===== src/rtl/pc_gen.sv =====
// Program counter generator: boot cycle, sequential increment, stall hold,
// redirect buffering during stall, and misaligned-target rejection.
module pc_gen #(
  parameter int                 XLEN         = 32,
  parameter logic [XLEN-1:0]    RESET_VECTOR = '0,
  parameter int                 INC          = 4,
  parameter int                 ALIGN_BITS   = 2
) (
  input  logic            clk,
  input  logic            rst,
  input  logic            stall,
  input  logic            redirect_valid,
  input  logic [XLEN-1:0] redirect_target,
  output logic [XLEN-1:0] pc_out,
  output logic [XLEN-1:0] pc_plus_inc,
  output logic            pc_valid,
  output logic            misalign_err,
  output logic            redirect_pending
);

  // Mask form keeps ALIGN_BITS=0 legal (no zero-width slice).
  localparam logic [XLEN-1:0] INC_V      = XLEN'(INC);
  localparam logic [XLEN-1:0] ALIGN_MASK = XLEN'((64'd1 << ALIGN_BITS) - 64'd1);

  typedef enum logic [1:0] {BOOT, RUN, HOLD} state_t;

  state_t          state_q, state_d;
  logic [XLEN-1:0] pc_q, pc_d;
  logic [XLEN-1:0] pend_q, pend_d;
  logic            err_q;

  logic aligned, active, accept, reject;

  // Redirects only count once out of BOOT; alignment decides accept vs reject.
  assign aligned = (redirect_target & ALIGN_MASK) == '0;
  assign active  = (state_q != BOOT);
  assign accept  = active && redirect_valid && aligned;
  assign reject  = active && redirect_valid && !aligned;

  // Next-state / next-PC selection.
  always_comb begin
    state_d = state_q;
    pc_d    = pc_q;
    pend_d  = pend_q;
    case (state_q)
      BOOT: state_d = RUN;
      RUN: begin
        if (!stall) begin
          pc_d = accept ? redirect_target : pc_q + INC_V;
        end else if (accept) begin
          pend_d  = redirect_target;
          state_d = HOLD;
        end
      end
      HOLD: begin
        if (stall) begin
          // Latest accepted redirect replaces the buffered one.
          if (accept) pend_d = redirect_target;
        end else begin
          // A fresh redirect in the release cycle beats the buffered one.
          pc_d    = accept ? redirect_target : pend_q;
          state_d = RUN;
        end
      end
      default: state_d = BOOT;
    endcase
  end

  // State, PC, pending target and error pulse registers.
  always_ff @(posedge clk or negedge rst) begin
    if (!rst) begin
      state_q <= BOOT;
      pc_q    <= RESET_VECTOR;
      pend_q  <= '0;
      err_q   <= 1'b0;
    end else begin
      state_q <= state_d;
      pc_q    <= pc_d;
      pend_q  <= pend_d;
      err_q   <= reject;
    end
  end

  assign pc_out           = pc_q;
  assign pc_plus_inc      = pc_q + INC_V;
  assign pc_valid         = active;
  assign misalign_err     = err_q;
  assign redirect_pending = (state_q == HOLD);

endmodule


===== config.mk =====
export PLATFORM = asap7
export DESIGN_NAME = pc_gen
export DESIGN_NICKNAME = d
export VERILOG_FILES = /design/src/rtl/pc_gen.sv
export SDC_FILE = /design/constraint.sdc
export NUM_CORES = 1
export LEC_CHECK = 0
export CORE_MARGIN = 0.75
export CORE_UTILIZATION = 35
export CORNER = TC
export CTS_CLUSTER_DIAMETER = 40
export CTS_CLUSTER_SIZE = 12
export DETAILED_ROUTE_END_ITERATION = 6
export DONT_BUFFER_PORTS = 1
export PLACE_DENSITY_LB_ADDON = 0.12
export SYNTH_ARGS = -nofsm -noshare
export SYNTH_HDL_FRONTEND = slang
export SYNTH_SLANG_ARGS = --single-unit

===== constraint.sdc =====
# times in ps, capacitances in fF
create_clock -name clk -period 760 [get_ports clk]
set_input_delay 38 -clock clk [delete_from_list [all_inputs] [get_ports clk]]
set_output_delay 38 -clock clk [all_outputs]
set_load 2 [all_outputs]

# After elaboration in Yosys (flattened, before gate mapping)
# Index checks and enable logic that the tools add are counted.
# word_totals
reg_bits,67
latchBits,0
mem_bits_rw,0
romBits,0
input_bits,36
out_inout_bits,67
memories,0
# op_classes
add_sub_neg,1
n_mul,0
div,0
order_cmp,0
eq_ne,6
shift,0
muxes,9
bitwise,0
reduce_logical,12
# ops
cell,n
$mux W32,4
$pmux W32 S2,1
$add A32 B3 Y32 const B,1
$logic_not A32 Y1,1
$ne A2 B2 Y1 const B,4
$mux W2,3
$pmux W2 S3,1
$reduce_and A3 Y1,2
$reduce_bool A2 Y1,2
$logic_and A1 B1 Y1,3
$eq A2 B1 Y1 const B,1
$eq A2 B2 Y1 const B,1
$logic_not A2 Y1,1
$reduce_and A2 Y1,1
$reduce_or A2 Y1,1
$logic_not A1 Y1,1

# Depth between registers and ports, before layout
# Gate-level depths: netlist of run 1.
# depth
depth_word,6
mapped_depth,9
depth_no_buf,6

# Least setup slack after synthesis of run 1
# Ideal clock, no wire load.
# synth_path
kind,flip-flop to output port
start,register pc_q[2] (netlist: pc_out[2])
end,output port pc_plus_inc[20]
t_arrival_ps,308.3
required_ps,722.0
setup_slack_ps,413.7
path_stages_with_launch,9
path_buffers,3
cell_sequence,DFFASRHQNx1 > BUFx3 > OR5x1 > BUFx6f > OR3x1 > BUFx6f > OR5x1 > NAND2x1 > AND2x2
# synth_via
elab_chain_len,1
# synth_lines
item,line,text
"start, declared",28,"logic [XLEN-1:0] pc_q, pc_d;"
"start signal, assigned",78,pc_q <= pc_d;
$add A32 B3 Y32,85,assign pc_plus_inc = pc_q + INC_V;
"end, declared",15,"output logic [XLEN-1:0] pc_plus_inc,"
# Every way passes these cells.

# Worst setup path after layout of run 1
# Same ends and word-level chain as after synthesis.

==> out/metrics.csv, run 1 <==
stage,metric,value,unit
logic_synthesis,sequential share of the synthesized area,0.402,
die,Die Footprint,223,um^2
layout,nets,607,
logic_synthesis,Yosys cell types,34,
routing,vias per cell,7.36,
timing,final worst path period need,498,ps
worst_setup_path,reg2reg end,pend_q[2]$_DFFE_PN0P_,
pwr,Leakage,49.0,nW
worst_setup_path,cell repeated most along the worst path,OR5x1,
routing,first-pass iteration count of the detailed router,4,
die,FP Rows,49,
outcome,outcome,finished clean,
pwr,PwrDens,6020,nW/um^2
routing,Vias,4963,
worst_setup_path,worst path cell trace,OR5x1 -> OR3x1 -> OR5x1 -> NAND2x1 -> AND2x2,
worst_setup_path,R2R setup slack,312,ps
routing,DRC viols,0,
layout,Area Overhead vs Synth,15.3,%
layout,share of cells above drive strength 1,0.295,
placed_design,final RePlAce weighted congestion,0.561,
layout,ANT cells,0,
logic_synthesis,netlist area before placement,63.1,um^2
grt,first-pass GRT wire length,2.54,mm
clock_network,htree depth,3,
clock_network,Clock transition at path regs,22,ps
logic_synthesis,synth warn,1,
clock_network,TritonCTS Sinks,67,
routing,final antenna-violating net count,0,
die,Core Area,177,um^2
logic_synthesis,Syn Inst Count,465,
worst_setup_path,"delay-heaviest family, CP",simple AND/OR/NAND/NOR gates,
timing,final hold viol count,0,
timing,setup TNS,0,ps
worst_setup_path,startpoint types,register,
timing,Fmax,2010,MHz
clock_network,TritonCTS clock tree,built,
die,Die X,14.9,um
logic_synthesis,Synth area leaders,"DFFASRHQNx1 40%, AO21x1 5.8%, NOR2x1 5.1%, OR3x1 4.9%, BUFx2 3.7%",
grt,vias in the first global route,4562,
placed_design,IO buf count,0,
worst_setup_path,"slowest stage delay, CP",94,ps
worst_setup_path,slowest CP cell,DFFASRHQNx1,
grt,GRT Util Overall,0.0914,
placed_design,Post-DP HPWL,1.13,mm
grt,total global routing overflow,0,
worst_setup_path,Worst Path Buf+Inv,0,
clock_network,worst skew pair latency,63,ps
min_path,worst hold stages,3,
grt,largest net degree at the start of global routing,68,
logic_synthesis,ys flop type,DFFASRHQNx1,
worst_setup_path,critical path class,register to primary output,
pwr,Max IR drop VDD,1490,uV
logic_synthesis,"flops & latches, synth",67,
timing,worst clock skew,3.73,ps
worst_setup_path,Worst Path Max Fanout,17,
min_path,hold path endpoint,pc_out[28]$_DFFE_PN0P_,
worst_setup_path,Arrival @ worst endpoint,460,ps
job,Max Cap Viol,0,
timing,Final Cycle Share,0.655,
logic_synthesis,top-area cell type share of the netlist area,0.402,
clock_network,Root Buffer,BUFx4,
routing,1st-iter DRT viols,127,
worst_setup_path,R2R cell count,8,
timing,Worst slew margin,0.428,
die,die extent in y,14.9,um
pwr,power consumption,438,uW
routing,Routed WL,1.67,mm
timing,Final Setup Violations,0,
logic_synthesis,average size of a mapped cell,0.136,um^2
logic_synthesis,post-synthesis async set-or-reset flop share,1.00,
die,Ports,103,
timing,Least-Margin Pin Slew,183,ps
logic_synthesis,Synth area leader,DFFASRHQNx1,
clock_network,maximum clock path buffer count,2,
timing,RSZ-0062 raised after global routing,false,
routing,drt wl/cell,2.47,um
min_path,HP Start,redirect_target[28],
worst_setup_path,WP data required,722,ps
timing,Final Slew Violations,0,
worst_setup_path,reg-to-reg startpoint,state_q[0]$_DFFE_PN0P_,
min_path,hold crit path type,input pin to register,
worst_setup_path,Setup crit end kind,primary output,
die,initial core utilization,0.356,
clock_network,TritonCTS Buffers,9,
## cell usage in the layout, fill, tap and decap left out, drive strengths merged, types with 6 or more instances in the layout
cell        n
OA21       22
AO221      12
DFFASRHQN  67
AOI21      10
OAI21      13
XNOR2      15
AND3       17
NAND2      17
OR5         6
OR3        36
AND2       23
TIEHI      67
BUF        82
OAI22       6
OR2         8
NOR2       37
INV        49
AO21       42
OA211      15
## per-layer routing
metal  part of all wire  vias to the layer above  wire [um]  GRT usage
M1                    -                     1749          -          -
M2                 0.40                     2788        671      0.220
M3                 0.46                      352        774      0.174
M4                0.094                       74        157     0.0250
M5                0.040                        0         66     0.0285
M6                    0                        0          0          0
M7                    0                        -          0          0
## kinds of logic after synthesis
kind of cell | after synthesis | share of synthesized area
XOR/XNOR | 17 | 0.0434
AND/OR/NAND/NOR | 160 | 0.234
other | 1 | 0.000693
buffers and inverters | 86 | 0.0806
flip-flops | 67 | 0.402
AO/OA/AOI/OAI | 134 | 0.239
## worst register-to-register path, stage by stage (launching register included)
cell and delay (ps):
DFFASRHQNx1 89, NAND2x1 54, AND3x1 36, BUFx3 49, AND3x1 57, BUFx3 76
NOR2x1 36, AO21x1 26, BUFx2 19
## state kept, by name, indices dropped and copies added, names as in the netlist
| signal | cells |
|---|---|
| pc_out | 32 |
| pend_q | 32 |
| state_q | 2 |
| misalign_err | 1 |
## final cells by class
type | instances | area [um^2]
Clock buffer | 16 | 1.90
Fill cell | 937 | 104
Inverter | 49 | 2.14
Multi-Input combinational cell | 311 | 32.6
Sequential cell | 67 | 25.4
Tap cell | 98 | 2.86
Tie cell | 67 | 2.93
Timing Repair Buffer | 66 | 4.99
## worst max path at each step
stage | startpoint | endpoint | slack [ps] | depth (start not counted)
2_1_floorplan | pc_out[2]$_DFFE_PN0P_ | pc_plus_inc[20] | 414 | 8
3_3_place_gp | state_q[0]$_DFFE_PN0P_ | pend_q[20]$_DFFE_PN0P_ | 324 | 7
3_5_place_dp | state_q[0]$_DFFE_PN0P_ | pend_q[20]$_DFFE_PN0P_ | 319 | 7
4_1_cts | pc_out[2]$_DFFE_PN0P_ | pc_plus_inc[20] | 264 | 5
5_1_grt | pc_out[2]$_DFFE_PN0P_ | pc_plus_inc[20] | 248 | 5
6_report | pc_out[2]$_DFFE_PN0P_ | pc_plus_inc[20] | 262 | 5
## cells in the mapped netlist, types with 12 or more instances
| library cell | instances |
|---|---|
| AND3x1 | 17 |
| OR3x1 | 35 |
| NOR2x1 | 37 |
| OA21x2 | 22 |
| XNOR2x2 | 14 |
| BUFx2 | 32 |
| INVx1 | 49 |
| AO21x1 | 42 |
| AND2x2 | 23 |
| DFFASRHQNx1 | 67 |
| OA211x2 | 15 |
| NAND2x1 | 17 |
| OAI21x1 | 13 |
| AO221x1 | 12 |
## power breakdown
part	total [mW]	switching [mW]	internal, mW
sequential	0.172	0.0356	0.137
combinational	0.184	0.0965	0.0877
clock	0.0815	0.0368	0.0447
## per-stage QoR
stage                     hold slack (ps)  worst slack, ps  utilization  instance area, um^2  cells
after floorplan                      16.8              414            -                 66.0    531
after global placement               18.5              324        0.374                 66.3    597
after detailed placement             18.7              319        0.374                 66.3    597
after CTS                           0.960              264        0.410                 72.6    672
after global routing                0.526              248        0.411                 72.8    674
final                                3.32              262        0.411                 72.8    674
## repair_timing
action,CTS,global route
hold buffers,59,2
setup buffers,0,0
endpoints found under the hold margin,112,17
Power figures use the tool's default switching activity.
==> run 2, diff against run 1 <==
--- a/config.mk
+++ b/config.mk
@@ -5,6 +5,7 @@
 export SDC_FILE = /design/constraint.sdc
 export NUM_CORES = 1
 export LEC_CHECK = 0
+export ABC_AREA = 1
 export CORE_MARGIN = 0.75
 export CORE_UTILIZATION = 35
 export CORNER = TC
==> constraint.sdc (replaced) <==
# times in ps, capacitances in fF
create_clock -name clk -period 420 [get_ports clk]
set_input_delay 21 -clock clk [delete_from_list [all_inputs] [get_ports clk]]
set_output_delay 21 -clock clk [all_outputs]
set_load 2 [all_outputs]
==> run 2 against run 1 <==
  * Largest power group unchanged
  * Sequential share of layout area shrank 4.3 points
  * Total power grew to 2.9 times the previous value
  * Via count grew 2.6%
  * First-iteration DRC count shrank 38%
  * Clock skew grew 1.1 ps
  * Sequential cell count is the same
  * Critical endpoint is now pc_plus_inc[24]
  * Core utilization grew 0.87 points
  * Hold slack lost 1.3 ps
  * Area after synthesis grew 11%
==> out/metrics.csv, run 2 <==
stage,metric,value,unit,change
routing,Routed WL,1.72,mm,+3.0%
layout,Final Cell Area,83.0,um^2,+14%
timing,Final Setup Violations,0,,unchanged
clock_network,TritonCTS clock tree,built,,
grt,M4 usage in global routing,0.0276,,+0.00263
worst_setup_path,reg-to-reg startpoint,state_q[1]$_DFFE_PN0P_,,
worst_setup_path,WP data required,399,ps,-323 ps
worst_setup_path,R2R cell count,6,,-2
placed_design,Area after DPL,74.1,um^2,+12%
worst_setup_path,R2R setup slack,80,ps,-232 ps
layout,Layout fillers,1106,,+18%
layout,share of cells above drive strength 1,0.324,,+0.0291
routing,DRC viols,0,,unchanged
routing,M4 Wirelength,142,um,-9.6%
layout,nets,726,,+20%
placed_design,Post-DP HPWL,1.26,mm,+12%
logic_synthesis,average size of a mapped cell,0.130,um^2,-4.1%
clock_network,hold buffer count at CTS,96,,+63%
timing,RSZ-0062 raised after global routing,false,,
clock_network,TritonCTS Buffers,9,,unchanged
die,FP Rows,52,,+6.1%
die,Die X,15.6,um,+4.6%
clock_network,worst skew pair latency,63,ps,about the same
worst_setup_path,critical path class,register to primary output,,
worst_setup_path,"delay-heaviest family, CP",simple AND/OR/NAND/NOR gates,,
routing,1st-iter DRT viols,79,,-38%
timing,setup TNS,0,ps,unchanged
pwr,P_int,694,uW,+160%
pwr,Sw Ratio,0.463,,+0.0774
worst_setup_path,Levels on crit path,7,,+2
timing,post-layout worst setup margin,26.5,ps,-236 ps
clock_network,post-CTS setup buffer count,0,,unchanged
routing,wl on M2,773,um,+15%
logic_synthesis,synth warn,1,,unchanged
grt,largest net degree at the start of global routing,68,,unchanged
layout,most frequent cells in the layout,"96 x BUFx2, 89 x NAND2x1, 84 x NOR2x1, 67 x DFFASRHQNx1, 67 x TIEHIx1",,
pwr,clock network power share,0.107,,-0.079
die,Die Footprint,244,um^2,+9.5%
routing,first-pass iteration count of the detailed router,2,,-2
grt,total global routing overflow,0,,unchanged
outcome,outcome,finished clean,,
worst_setup_path,"slowest stage delay, CP",98,ps,+5 ps
logic_synthesis,Compound-Gate Fraction of Synth Area,0.223,,-0.0153
logic_synthesis,top-count cell post-synth,NAND2x1,,
pwr,combinational group share of total power,0.564,,+0.144
die,die extent in y,15.6,um,+4.6%
min_path,hold crit path type,input pin to asynchronous set/reset pin,,
grt,first-pass GRT wire length,2.65,mm,+4.3%
logic_synthesis,simple-gate area share of the yosys netlist,0.305,,+0.0708
routing,routed length on M3,744,um,-3.9%
placed_design,final RePlAce weighted congestion,0.557,,-0.75%
clock_network,TritonCTS Sinks,67,,unchanged
logic_synthesis,sequential share of the synthesized area,0.364,,-0.0385
grt,GRT Util Overall,0.0882,,-0.00321
routing,vias per cell,6.38,,-13%
placed_design,IO buf count,0,,unchanged
routing,final antenna-violating net count,0,,unchanged
die,initial core utilization,0.353,,-0.00352
layout,Sequential Area,25.4,um^2,unchanged
worst_setup_path,Setup crit end kind,primary output,,
layout,"Cell Count, Final, Fillers Out",798,,+18%
pwr,power consumption,1.29,mW,+190%
routing,Vias,5090,,+2.6%
placed_design,DP Cell Count,687,,+15%
pwr,PwrDens,15600,nW/um^2,+160%
worst_setup_path,startpoint types,register,,
pwr,sw power,598,uW,+250%
timing,Final Slew Violations,0,,unchanged
timing,Hold WS,2.01,ps,-1.31 ps
grt,vias in the first global route,4715,,+3.4%
pwr,Max IR drop VDD,2740,uV,+84%
worst_setup_path,slowest CP cell,DFFASRHQNx1,,
layout,"most common cell after layout, fill and taps aside",BUFx2,,
die,Core Area,198,um^2,+12%
logic_synthesis,XOR/XNOR Fraction of Synth Area,0.0345,,-0.00896
worst_setup_path,worst path cell trace,NOR2x2 -> NAND2x1 -> NOR2x1 -> NAND2x1 -> INVx1 -> NAND2x1 -> AND2x2,,
logic_synthesis,Synth top cells by count,"89 x NAND2x1, 84 x NOR2x1, 67 x DFFASRHQNx1",,
grt,M2 global-route usage,0.225,,+0.00520
logic_synthesis,Yosys cell types,27,,-21%
worst_setup_path,Setup crit start,pc_out[2]$_DFFE_PN0P_,,
logic_synthesis,post-synthesis async set-or-reset flop share,1.00,,unchanged
timing,final worst path period need,393,ps,
logic_synthesis,top-area cell type share of the netlist area,0.364,,-0.0385
timing,final hold viol count,0,,unchanged
timing,Fmax,2540,MHz,
timing,worst clock skew,4.80,ps,+1.07 ps
worst_setup_path,cell repeated most along the worst path,NAND2x1,,
layout,post-layout util,0.419,,+0.00867
clock_network,Root Buffer,BUFx4,,
routing,drt wl/cell,2.15,um,-13%
logic_synthesis,"flops & latches, synth",67,,unchanged
logic_synthesis,largest family of logic cells by synthesized area,simple AND/OR/NAND/NOR gates,,
logic_synthesis,netlist area before placement,69.8,um^2,+11%
worst_setup_path,Worst Path Buf+Inv,1,,+1
layout,ANT cells,0,,unchanged
die,Ports,103,,unchanged
pwr,Sequential Power Share,0.329,,-0.065
pwr,Leakage,54.3,nW,+11%
logic_synthesis,adder-cell share of the synthesized area,0,,unchanged
job,Max Cap Viol,0,,unchanged
logic_synthesis,Syn Inst Count,536,,+15%
clock_network,maximum clock path buffer count,2,,unchanged
layout,area of the multi-input gates,39.3,um^2,+21%
grt,M3 usage,0.158,,-0.0161
clock_network,htree depth,3,,unchanged
layout,Area Overhead vs Synth,19.0,%,
logic_synthesis,ys flop type,DFFASRHQNx1,,
timing,Worst slew margin,0.226,,-0.203
timing,Final Cycle Share,0.937,,
logic_synthesis,Synth area leader,DFFASRHQNx1,,
grt,GR peak layer,M2,,
placed_design,post-place setup slack,80.7,ps,-238 ps
timing,Least-Margin Pin Slew,248,ps,+64.9 ps
worst_setup_path,Arrival @ worst endpoint,372,ps,-87 ps
logic_synthesis,Synth area leaders,"DFFASRHQNx1 36%, NAND2x1 11%, NOR2x1 11%, AOI21x1 9.7%, OA21x2 8.0%",,
worst_setup_path,Worst Path Max Fanout,6,,-11
clock_network,Clock transition at path regs,25,ps,+3 ps
[run 2: changes by cell type in the layout (fill, tap and decap cells not counted), moves of 32 or more]
cell     change
BUFx2       +33
AOI21x1     +48
OR3x1       -32
NAND2x1     +72
OA21x2      +33
NOR2x1      +47
AO21x1      -38
[run 2: layout make-up]
class	instances	share of cell area
Sequential cell	67	0.306
Clock buffer	14	0.0195
Clock inverter	1	0.000878
Inverter	62	0.0334
Tap cell	104	0.0365
Multi-Input combinational cell	381	0.473
Timing Repair Buffer	102	0.0952
Tie cell	67	0.0353
[run 2: worst paths after layout]
kind,to
setup / recovery,pc_plus_inc[24]
hold / removal,pc_out[24]$_DFFE_PN0P_
setup reg to reg,pc_out[29]$_DFFE_PN0P_
hold reg to reg,pend_q[0]$_DFFE_PN0P_
max in group asynchronous,pc_out[19]$_DFFE_PN0P_
min in group clk,pc_out[25]$_DFFE_PN0P_
[run 2: tightest hold or removal path: stages]
cell,delay [ps]
BUFx2,14
BUFx8,21
BUFx8,42
[run 2: cell families after synthesis]
group | Yosys count
buffers and inverters | 87
other | 1
AO/OA/AOI/OAI | 140
XOR/XNOR | 15
AND/OR/NAND/NOR | 226
flip-flops | 67
[run 2: power by group through the flow]
stage / registers [mW] / clock network [mW] / logic, mW
finish: 0.425 / 0.139 / 0.729
global placement: 0.432 / 0 / 0.671
CTS: 0.425 / 0.142 / 0.735
global route: 0.433 / 0.148 / 0.772
detailed placement: 0.431 / 0 / 0.673
floorplan: 0.411 / 0 / 0.616
[run 2: per-layer routing]
metal	share of wire	vias up
M1	-	1934
M2	0.45	2814
M3	0.43	261
M4	0.083	81
M5	0.034	0
M6	0	0
M7	0	-
==> run 3, diff against run 2 <==
--- a/config.mk
+++ b/config.mk
@@ -7,13 +7,13 @@
 export LEC_CHECK = 0
 export ABC_AREA = 1
 export CORE_MARGIN = 0.75
-export CORE_UTILIZATION = 35
+export CORE_UTILIZATION = 58
 export CORNER = TC
 export CTS_CLUSTER_DIAMETER = 40
 export CTS_CLUSTER_SIZE = 12
 export DETAILED_ROUTE_END_ITERATION = 6
 export DONT_BUFFER_PORTS = 1
-export PLACE_DENSITY_LB_ADDON = 0.12
+export PLACE_DENSITY = 0.8
 export SYNTH_ARGS = -nofsm -noshare
 export SYNTH_HDL_FRONTEND = slang
 export SYNTH_SLANG_ARGS = --single-unit
==> run 3 against run 2 <==
  * Non-clock buffer count is the same
  * Sequential share of layout area grew 0.29 points
  * Setup slack gained 4.8 ps
  * Sequential cell count is the same
  * Hold slack gained 8.8 ps
  * Global-route usage grew 3.5 points
  * Critical endpoint unchanged
  * Largest power group unchanged
==> out/metrics.csv, run 3 (synthesized netlist as in run 2, its figures left out) <==
stage,metric,value,unit,change
clock_network,worst skew pair latency,62,ps,about the same
timing,Final Setup Violations,0,,unchanged
routing,drt wl/cell,1.94,um,-10%
layout,Sequential Area,25.4,um^2,unchanged
timing,final worst path period need,389,ps,-4.85 ps
routing,vias per cell,6.73,,+5.5%
timing,worst clock skew,4.19,ps,-0.605 ps
worst_setup_path,worst path cell trace,NOR2x2 -> NAND2x1 -> NOR2x1 -> NAND2x1 -> INVx1 -> NAND2x1 -> AND2x2,,
clock_network,Root Buffer,BUFx4,,
grt,vias in the first global route,4833,,+2.5%
worst_setup_path,cell repeated most along the worst path,NAND2x1,,
timing,Least-Margin Pin Slew,222,ps,-26.2 ps
die,Ports,103,,unchanged
die,Die Footprint,155,um^2,-36%
worst_setup_path,R2R setup slack,67,ps,-13 ps
timing,RSZ-0062 raised after global routing,false,,
worst_setup_path,Setup crit end kind,primary output,,
layout,nets,726,,unchanged
timing,Final Cycle Share,0.925,,-0.0115
clock_network,TritonCTS Buffers,9,,unchanged
worst_setup_path,Setup crit start,pc_out[2]$_DFFE_PN0P_,,
layout,ANT cells,0,,unchanged
worst_setup_path,Worst Path Max Fanout,6,,unchanged
timing,Final Slew Violations,0,,unchanged
grt,total global routing overflow,0,,unchanged
routing,Vias,5207,,+2.3%
routing,final antenna-violating net count,0,,unchanged
clock_network,maximum clock path buffer count,2,,unchanged
die,Core Area,118,um^2,-40%
layout,most frequent cells in the layout,"97 x BUFx2, 89 x NAND2x1, 84 x NOR2x1, 67 x DFFASRHQNx1, 67 x TIEHIx1",,
grt,GRT Util Overall,0.124,,+0.0354
routing,Routed WL,1.50,mm,-13%
worst_setup_path,startpoint types,register,,
layout,"most common cell after layout, fill and taps aside",BUFx2,,
layout,Area Overhead vs Synth,17.8,%,
clock_network,Clock transition at path regs,21,ps,-4 ps
worst_setup_path,"delay-heaviest family, CP",simple AND/OR/NAND/NOR gates,,
worst_setup_path,"slowest stage delay, CP",97,ps,about the same
job,Max Cap Viol,0,,unchanged
pwr,power consumption,1.29,mW,-0.33%
grt,largest net degree at the start of global routing,68,,unchanged
clock_network,TritonCTS clock tree,built,,
min_path,HP Start,stall,,
worst_setup_path,Arrival @ worst endpoint,368,ps,-5 ps
routing,1st-iter DRT viols,103,,+30%
worst_setup_path,Worst Path Buf+Inv,1,,unchanged
worst_setup_path,critical path class,register to primary output,,
min_path,hold crit path type,input pin to register,,
die,initial core utilization,0.589,,+0.237
clock_network,hold buffer count at CTS,95,,-1.0%
worst_setup_path,reg-to-reg startpoint,state_q[1]$_DFFE_PN0P_,,
layout,area of the multi-input gates,39.3,um^2,unchanged
timing,Worst slew margin,0.307,,+0.0819
layout,Layout fillers,601,,-46%
grt,first-pass GRT wire length,2.42,mm,-8.5%
worst_setup_path,WP data required,399,ps,about the same
placed_design,final RePlAce weighted congestion,0.587,,+5.3%
routing,DRC viols,0,,unchanged
placed_design,IO buf count,0,,unchanged
pwr,Max IR drop VDD,8670,uV,+220%
timing,final hold viol count,0,,unchanged
clock_network,TritonCTS Sinks,67,,unchanged
timing,Fmax,2570,MHz,+1.2%
clock_network,htree depth,3,,unchanged
placed_design,Post-DP HPWL,1.08,mm,-14%
outcome,outcome,finished clean,,
layout,share of cells above drive strength 1,0.324,,unchanged
pwr,Leakage,54.1,nW,-0.38%
die,FP Rows,40,,-23%
clock_network,post-CTS setup buffer count,0,,unchanged
die,die extent in y,12.5,um,-20%
routing,first-pass iteration count of the detailed router,4,,+2
die,Die X,12.5,um,-20%
pwr,PwrDens,15700,nW/um^2,+0.60%
timing,setup TNS,0,ps,unchanged
worst_setup_path,slowest CP cell,DFFASRHQNx1,,
## run 3: cell types whose count changed in the layout (fill, tap and decap cells not counted)
cell,change
BUFx2,+1
BUFx6f,-1
## run 3: final cells by class
cell class              count  area share
inverters                  62      0.0337
multi-input cells         381       0.478
repair buffers            102      0.0952
clock buffers              14      0.0197
flip-flops and latches     67       0.309
well taps                  80      0.0284
clock inverters             1    0.000887
tie cells                  67      0.0356
## run 3: path summary, 6_finish.rpt
path	end	cells after the start
max	pc_plus_inc[24]	7
min	pc_out[2]$_DFFE_PN0P_	3
max reg2reg	pend_q[20]$_DFFE_PN0P_	8
min reg2reg	pc_out[0]$_DFFE_PN0P_	2
max in group asynchronous	pc_out[29]$_DFFE_PN0P_	4
min in group asynchronous	pend_q[21]$_DFFE_PN0P_	4
## run 3: where the power goes
part	switching [mW]	internal [mW]	total [mW]
clock	0.0654	0.0697	0.135
sequential	0.101	0.320	0.422
combinational	0.428	0.304	0.731
## run 3: tightest hold or removal path, cell delays in order
cell and delay, ps:
AO21x2 35, AOI211x1 19, AOI21x1 11
## run 3: per-stage QoR
| stage | instances | utilization | hold WS (ps) | instance area [um^2] | worst slack, ps |
|---|---|---|---|---|---|
| floorplan | 602 | - | -0.163 | 72.7 | 132 |
| global placement | 662 | 0.619 | 1.16 | 73.3 | 97.5 |
| detailed placement | 662 | 0.619 | 1.04 | 73.3 | 94.4 |
| CTS | 772 | 0.693 | 0.419 | 82.1 | 31.6 |
| global route | 774 | 0.695 | 7.45 | 82.2 | 15.7 |
| finish | 774 | 0.695 | 10.8 | 82.2 | 31.4 |
## run 3: routing by layer
| layer | GRT usage | part of all wire | vias to the layer above | wire length [um] |
|---|---|---|---|---|
| M1 | - | - | 1934 | - |
| M2 | 0.307 | 0.36 | 2812 | 536 |
| M3 | 0.238 | 0.47 | 383 | 708 |
| M4 | 0.0330 | 0.13 | 78 | 194 |
| M5 | 0.0322 | 0.039 | 0 | 59 |
| M6 | 0 | 0 | 0 | 0 |
| M7 | 0 | 0 | - | 0 |
